==> config.mk <==
export PLATFORM = ihp-sg13g2
export DESIGN_NAME = instr_decode
export DESIGN_NICKNAME = d
export VERILOG_FILES = /design/src/rtl/instr_decode_pkg.sv /design/src/rtl/instr_decode_reg_file.sv /design/src/rtl/instr_decode.sv
export SDC_FILE = /design/constraint.sdc
export NUM_CORES = 2
export LEC_CHECK = 0
export ABC_AREA = 1
export BUFFER_PORTS_ARGS = -buffer_cell sg13g2_buf_2
export CORE_MARGIN = 20
export CORE_UTILIZATION = 40
export CTS_CLUSTER_SIZE = 4
export DETAILED_ROUTE_END_ITERATION = 12
export PLACE_DENSITY = 0.58
export SETUP_SLACK_MARGIN = 0.2
export SLEW_MARGIN = 20
export SYNTH_ARGS = -nofsm -noshare
export SYNTH_HDL_FRONTEND = slang
export SYNTH_SLANG_ARGS = --single-unit
==> constraint.sdc <==
create_clock -name clock -period 4.1 [get_ports clock]
set_input_delay 0 -clock clock [delete_from_list [all_inputs] [get_ports clock]]
set_output_delay 0 -clock clock [all_outputs]
set_load 0.01 [all_outputs]
==> src/rtl/instr_decode_pkg.sv <==
// rtl/instr_decode_pkg.sv - shared types, constants and decode function for the decode stage
package instr_decode_pkg;
    localparam int ADD_WIDTH         = 32;
    localparam int INSTRUCTION_WIDTH = 32;
    localparam int DATA_WIDTH        = 32;
    localparam int NUM_REGS          = 32;
    localparam int REG_IDX_WIDTH     = 5;

    typedef logic [INSTRUCTION_WIDTH-1:0] instruct_t;

    typedef enum logic [5:0] {
        OP_ADD  = 6'h00, OP_ADDI = 6'h01, OP_SUB  = 6'h02, OP_SUBI = 6'h03,
        OP_MUL  = 6'h04, OP_MULI = 6'h05, OP_OR   = 6'h06, OP_ORI  = 6'h07,
        OP_AND  = 6'h08, OP_ANDI = 6'h09, OP_XOR  = 6'h0A, OP_XORI = 6'h0B,
        OP_LDW  = 6'h0C, OP_STW  = 6'h0D, OP_BZ   = 6'h0E, OP_BEQ  = 6'h0F,
        OP_JR   = 6'h10, OP_HALT = 6'h11
    } opcode_e;

    typedef struct packed {
        logic                     valid;
        opcode_e                  opcode;
        logic [DATA_WIDTH-1:0]    rs_val;
        logic [DATA_WIDTH-1:0]    rt_val;
        logic [DATA_WIDTH-1:0]    imm;
        logic [REG_IDX_WIDTH-1:0] dest;
        logic                     dest_valid;
        logic [ADD_WIDTH-1:0]     pc;
    } id_ex_t;

    localparam id_ex_t NOP_BUBBLE = '0;

    typedef struct packed {
        logic                     legal;
        logic                     uses_rs;
        logic                     uses_rt;
        logic                     is_halt;
        opcode_e                  opcode;
        logic [REG_IDX_WIDTH-1:0] rs;
        logic [REG_IDX_WIDTH-1:0] rt;
        logic [REG_IDX_WIDTH-1:0] dest;
        logic                     dest_valid;
        logic [DATA_WIDTH-1:0]    imm;
    } dec_t;

    // Arithmetic ops come in pairs: even opcode is R-type, odd is the immediate form.
    function automatic dec_t decode(input instruct_t w);
        dec_t       d;
        logic [5:0] op;
        op       = w[31:26];
        d        = '0;
        d.opcode = opcode_e'(op);
        d.rs     = w[25:21];
        d.rt     = w[20:16];
        d.imm    = {{16{w[15]}}, w[15:0]};
        if (op <= OP_XORI) begin
            d.legal      = 1'b1;
            d.uses_rs    = 1'b1;
            d.uses_rt    = !op[0];
            d.dest       = op[0] ? w[20:16] : w[15:11];
            d.dest_valid = 1'b1;
        end else begin
            case (op)
                OP_LDW: begin
                    d.legal      = 1'b1;
                    d.uses_rs    = 1'b1;
                    d.dest       = w[20:16];
                    d.dest_valid = 1'b1;
                end
                OP_STW, OP_BEQ: begin
                    d.legal   = 1'b1;
                    d.uses_rs = 1'b1;
                    d.uses_rt = 1'b1;
                end
                OP_BZ, OP_JR: begin
                    d.legal   = 1'b1;
                    d.uses_rs = 1'b1;
                end
                OP_HALT: begin
                    d.legal   = 1'b1;
                    d.is_halt = 1'b1;
                end
                default: ;
            endcase
        end
        return d;
    endfunction
endpackage

==> src/rtl/instr_decode_reg_file.sv <==
// rtl/instr_decode_reg_file.sv - 32x32 register file, two write-through read ports, R0 fixed at zero
module instr_decode_reg_file
    import instr_decode_pkg::*;
(
    input  logic                     clock,
    input  logic                     rst,
    input  logic [REG_IDX_WIDTH-1:0] rd_addr_a,
    output logic [DATA_WIDTH-1:0]    rd_data_a,
    input  logic [REG_IDX_WIDTH-1:0] rd_addr_b,
    output logic [DATA_WIDTH-1:0]    rd_data_b,
    input  logic                     wr_en,
    input  logic [REG_IDX_WIDTH-1:0] wr_addr,
    input  logic [DATA_WIDTH-1:0]    wr_data
);
    logic [DATA_WIDTH-1:0] regs [NUM_REGS];

    always_ff @(posedge clock) begin
        if (!rst) begin
            for (int i = 0; i < NUM_REGS; i++) regs[i] <= '0;
        end else if (wr_en && wr_addr != '0) begin
            regs[wr_addr] <= wr_data;
        end
    end

    // Same-cycle write is forwarded so a WB producer never costs a stall.
    always_comb begin
        rd_data_a = regs[rd_addr_a];
        if (rd_addr_a == '0)                          rd_data_a = '0;
        else if (wr_en && wr_addr == rd_addr_a)       rd_data_a = wr_data;
    end

    always_comb begin
        rd_data_b = regs[rd_addr_b];
        if (rd_addr_b == '0)                          rd_data_b = '0;
        else if (wr_en && wr_addr == rd_addr_b)       rd_data_b = wr_data;
    end
endmodule

==> src/rtl/instr_decode.sv <==
// rtl/instr_decode.sv - decode stage: IF/ID register, register file, RAW hazard detect, ID/EX register
module instr_decode
    import instr_decode_pkg::*;
(
    input  logic                         clock,
    input  logic                         rst,
    input  logic [INSTRUCTION_WIDTH-1:0] instruction,
    input  logic [ADD_WIDTH-1:0]         pc,
    input  logic                         is_taken,
    input  logic [REG_IDX_WIDTH-1:0]     mem_dest,
    input  logic                         mem_dest_valid,
    input  logic                         wb_en,
    input  logic [REG_IDX_WIDTH-1:0]     wb_rd,
    input  logic [DATA_WIDTH-1:0]        wb_data,
    output logic                         hazard_detected,
    output logic                         halt_detected,
    output id_ex_t                       id_ex,
    output logic [31:0]                  stall_count
);
    logic                  ifid_valid;
    instruct_t             ifid_instr;
    logic [ADD_WIDTH-1:0]  ifid_pc;
    dec_t                  dec;
    logic [DATA_WIDTH-1:0] rs_val;
    logic [DATA_WIDTH-1:0] rt_val;
    logic                  rs_busy;
    logic                  rt_busy;
    logic                  hazard_raw;
    id_ex_t                next_id_ex;

    assign dec = decode(ifid_instr);

    instr_decode_reg_file u_rf (
        .clock     (clock),
        .rst       (rst),
        .rd_addr_a (dec.rs),
        .rd_data_a (rs_val),
        .rd_addr_b (dec.rt),
        .rd_data_b (rt_val),
        .wr_en     (wb_en),
        .wr_addr   (wb_rd),
        .wr_data   (wb_data)
    );

    // Writers still in EX (our ID/EX) or in MEM block a read; WB is covered by the bypass.
    always_comb begin
        rs_busy = (dec.rs != '0) &&
                  ((id_ex.valid && id_ex.dest_valid && id_ex.dest == dec.rs) ||
                   (mem_dest_valid && mem_dest == dec.rs));
        rt_busy = (dec.rt != '0) &&
                  ((id_ex.valid && id_ex.dest_valid && id_ex.dest == dec.rt) ||
                   (mem_dest_valid && mem_dest == dec.rt));
        hazard_raw = ifid_valid && ((dec.uses_rs && rs_busy) || (dec.uses_rt && rt_busy));
    end

    assign hazard_detected = hazard_raw && !is_taken && !halt_detected;

    always_comb begin
        next_id_ex = NOP_BUBBLE;
        if (ifid_valid && dec.legal) begin
            next_id_ex.valid      = 1'b1;
            next_id_ex.opcode     = dec.opcode;
            next_id_ex.rs_val     = rs_val;
            next_id_ex.rt_val     = rt_val;
            next_id_ex.imm        = dec.imm;
            next_id_ex.dest       = dec.dest;
            next_id_ex.dest_valid = dec.dest_valid;
            next_id_ex.pc         = ifid_pc;
        end
    end

    always_ff @(posedge clock) begin
        if (!rst) begin
            ifid_valid    <= 1'b0;
            ifid_instr    <= '0;
            ifid_pc       <= '0;
            id_ex         <= NOP_BUBBLE;
            halt_detected <= 1'b0;
            stall_count   <= '0;
        end else if (is_taken || halt_detected) begin
            ifid_valid <= 1'b0;
            ifid_instr <= '0;
            ifid_pc    <= '0;
            id_ex      <= NOP_BUBBLE;
        end else if (hazard_detected) begin
            id_ex       <= NOP_BUBBLE;
            stall_count <= stall_count + 32'd1;
        end else begin
            ifid_valid <= 1'b1;
            ifid_instr <= instruction;
            ifid_pc    <= pc;
            id_ex      <= next_id_ex;
            if (ifid_valid && dec.is_halt) halt_detected <= 1'b1;
        end
    end
endmodule

==> results.sh <==
export IMPL_portBuffers=285
export IMPL_hold_depth=4
export IMPL_cts_htree_levels=6
export IMPL_diodes=0
export IMPL_drt_initial_drc_count=6341
export IMPL_nNetsFinal=10500
export IMPL_grt_max_degree=17
export IMPL_antenna_left=0
export IMPL_netlist_area_mm2=0.119
export IMPL_ys_warn_count=1
export IMPL_timing_final_max_slew_violations=0
export IMPL_firstDrtPassIters=6
export IMPL_vdd_drop_max_v=0.0125
export IMPL_floorplan_initialDensity_pct=40.4
export IMPL_ys_seq_elements=1225
export IMPL_wl_per_cell_um=38.9
export IMPL_critPathKind="reg -> reg"
export IMPL_die_y_um=585
export IMPL_postPlaceCellArea_mm2=0.131
export IMPL_fin_skew_ns=0.0136
export IMPL_drc=0
export IMPL_cts_root_buf="buf_16"
export IMPL_end_kind="register"
export IMPL_synthCells=8142
export IMPL_outcome="complete, but fails checks"
export IMPL_hold_viol=0
export IMPL_ys_flop_type="dfrbpq_1"
export IMPL_grt_pass1_wl_um=567000
export IMPL_clock_fmax_ghz=0.360
export IMPL_cts_setup_buffers=0
export IMPL_p_per_area_mw_per_mm2=248
export IMPL_final_cell_area_mm2=0.152
export IMPL_finalNonFillerCells=10400
export IMPL_cts_inserted_buffers=388
export IMPL_synth_top_area_share_pct=50.5
export IMPL_area_growth_pct=27.6
export IMPL_ff2ff_setup_slack_ns=1.33
export IMPL_place_congestion=0.551
export IMPL_maxSlewHeadroom_pct=55.6
export IMPL_dp_hpwl_um=305000
export IMPL_yosysMostFrequentCell="o21ai_1"
export IMPL_die_w_um=585
export IMPL_path_cells="buf_1 -> nor2_1 -> buf_1 -> buf_1 -> buf_1 -> buf_1 -> buf_1 -> a221oi_1 -> o21ai_1 -> nand3_1 -> nand3_1 -> o21ai_1 -> a21oi_1"
export IMPL_cts_sinks=1225
export IMPL_synth_area_leaders="dfrbpq_1 51%, o21ai_1 14%, nand2_1 8.3%"
export IMPL_r2r_end="id_ex[72]"
export IMPL_viasPerCell=6.60
export IMPL_vias=68900
export IMPL_period_needed_ns=2.77
export IMPL_path_clk_slew_ns=0.02
export IMPL_setup_viol_count_final=0
export IMPL_drive_gt1_share_pct=7.22
export IMPL_first_global_vias=65600
export IMPL_cp_data_required_time_ns=4.37
export IMPL_pin_count=286
export IMPL_cp_common_cell="buf_1"
export IMPL_finalSetupTns_ns=0
export IMPL_crit_path_start_kind="register"
export IMPL_cts_tree="done"
export IMPL_placed_cells_incl_taps=9896
export IMPL_ys_seq_area_share_pct=50.5
export IMPL_nFillCells=16900
export IMPL_p_leak_uw=9.81
export IMPL_grt_ovfl_total=0
export IMPL_min_path_type="in -> reg"
export IMPL_taps=0
export IMPL_grt_use_total_pct=14.8
export IMPL_postSynthAreaPerCell_um2=14.6
export IMPL_worst_slew_pin_slew_ns=1.11
export IMPL_hold_end="ifid_pc[27]"
export IMPL_crit_arrival_ns=3.04
export IMPL_min_from="pc[27]"
export IMPL_coreArea_mm2=0.294
export IMPL_cts_buffer_depth=4
export IMPL_rr_worst_depth=13
export IMPL_die_area_mm2=0.342
export IMPL_failed_checks="fanout limit"
export IMPL_synth_common_cells="1,769 x o21ai_1, 1,357 x nand2_1, 1,225 x dfrbpq_1, 971 x a21oi_1, 690 x inv_1"
export IMPL_ys_types=35
export IMPL_rows=143
export IMPL_routed_wl_um=406000
export IMPL_fin_crit_sh_pct=67.7
export IMPL_yosys_area_top_type="dfrbpq_1"
export IMPL_antenna_found_initial=1
export IMPL_cap_viol_max_count=0
export IMPL_critPathMaxStageDelay_ns=0.42
export IMPL_clock_latency_ns=0.46
export IMPL_drv_fanout=1
export IMPL_cpMaxStageDelayCell="nor2_1"
export IMPL_rsz0062_at_grt="false"
export IMPL_cp_max_fo=8
report_power, final:
group | internal, uW | switching, uW
clock | 14200 | 5340
sequential | 16300 | 54.3
combinational | 426 | 1280
critical path, delay by kind of cell, from the launching register on:
kind	cells	cell delay (ns)
DFF	1	0.18
buffers and inverters	6	1.40
AOI/OAI and AO/OA	4	0.44
and+or+nand+nor	3	0.59
state kept, by name (all words and copies together), names as in the netlist, named ones only:
| register | cells |
|---|---|
| id_ex | 125 |
| ifid_pc | 32 |
| halt_detected | 1 |
| ifid_valid | 1 |
| stall_count | 32 |
| u_rf.regs | 992 |
| ifid_instr | 32 |
what timing repair did:
action | in CTS | in global routing
hold buffers | 137 | 1
hold endpoints to repair | 459 | 1
endpoints found under the setup margin | 0 | 0
gates resized for setup | 0 | 0
worst max-delay path by stage:
stage	startpoint	end	slack, ns	cells after the start
floorplan	ifid_instr[28]	id_ex[116]	2.66	18
global placement	register	id_ex[72]	1.40	13
detailed placement	register	id_ex[128]	1.40	15
CTS	register	id_ex[128]	1.44	15
global route	register	id_ex[128]	1.17	15
finish	register	id_ex[72]	1.33	13
per-stage QoR:
stage,worst slack [ns],power [uW],hold slack [ns],utilization [%]
after floorplan,2.66,17400,0.0955,-
after global placement,1.40,18000,0.165,44.5
after detailed placement,1.40,18100,0.168,44.5
after CTS,1.44,37500,0.000413,51.5
after global routing,1.17,38300,0.0138,51.5
final,1.33,37600,0.133,51.5
layout make-up:
class | count | area (um2) | area share (%)
timing repair buffer | 1488 | 12700 | 8.35
clock buffer | 401 | 18200 | 12.0
inverter | 700 | 3840 | 2.53
tie | 1226 | 8900 | 5.87
sequential | 1225 | 60000 | 39.6
multi-input combinational | 5395 | 47900 | 31.6
clock inverter | 2 | 12.7 | 0.00838
cells in the final DEF (no fill, tap or decap), types with 312 or more instances in the layout:
| cell | n |
|---|---|
| o21ai_1 | 1769 |
| buf_1 | 1031 |
| inv_1 | 691 |
| a21oi_1 | 971 |
| dfrbpq_1 | 1225 |
| buf_16 | 401 |
| tiehi | 1225 |
| buf_2 | 314 |
| nand2_1 | 1357 |
| nand3_1 | 312 |
layer usage:
metal,part of all wire (%),vias up,GRT usage (%),wire [um]
Metal1,-,31900,-,-
Metal2,44,32800,33.0,178000
Metal3,47,4035,25.3,191000
Metal4,8.4,188,1.23,33900
Metal5,0.74,-,0.234,3000
logic make-up after synthesis:
family                    Yosys count  share of synthesized area [%]
muxes                               3                         0.0458
buffers and inverters            1520                           9.14
DFF                              1225                           50.5
and+or+nand+nor                  2320                           15.6
AOI/OAI and AO/OA                3051                           24.5
other                               2                         0.0122
xor gates and xnor gates           21                          0.257
Power figures use the tool's default switching activity.
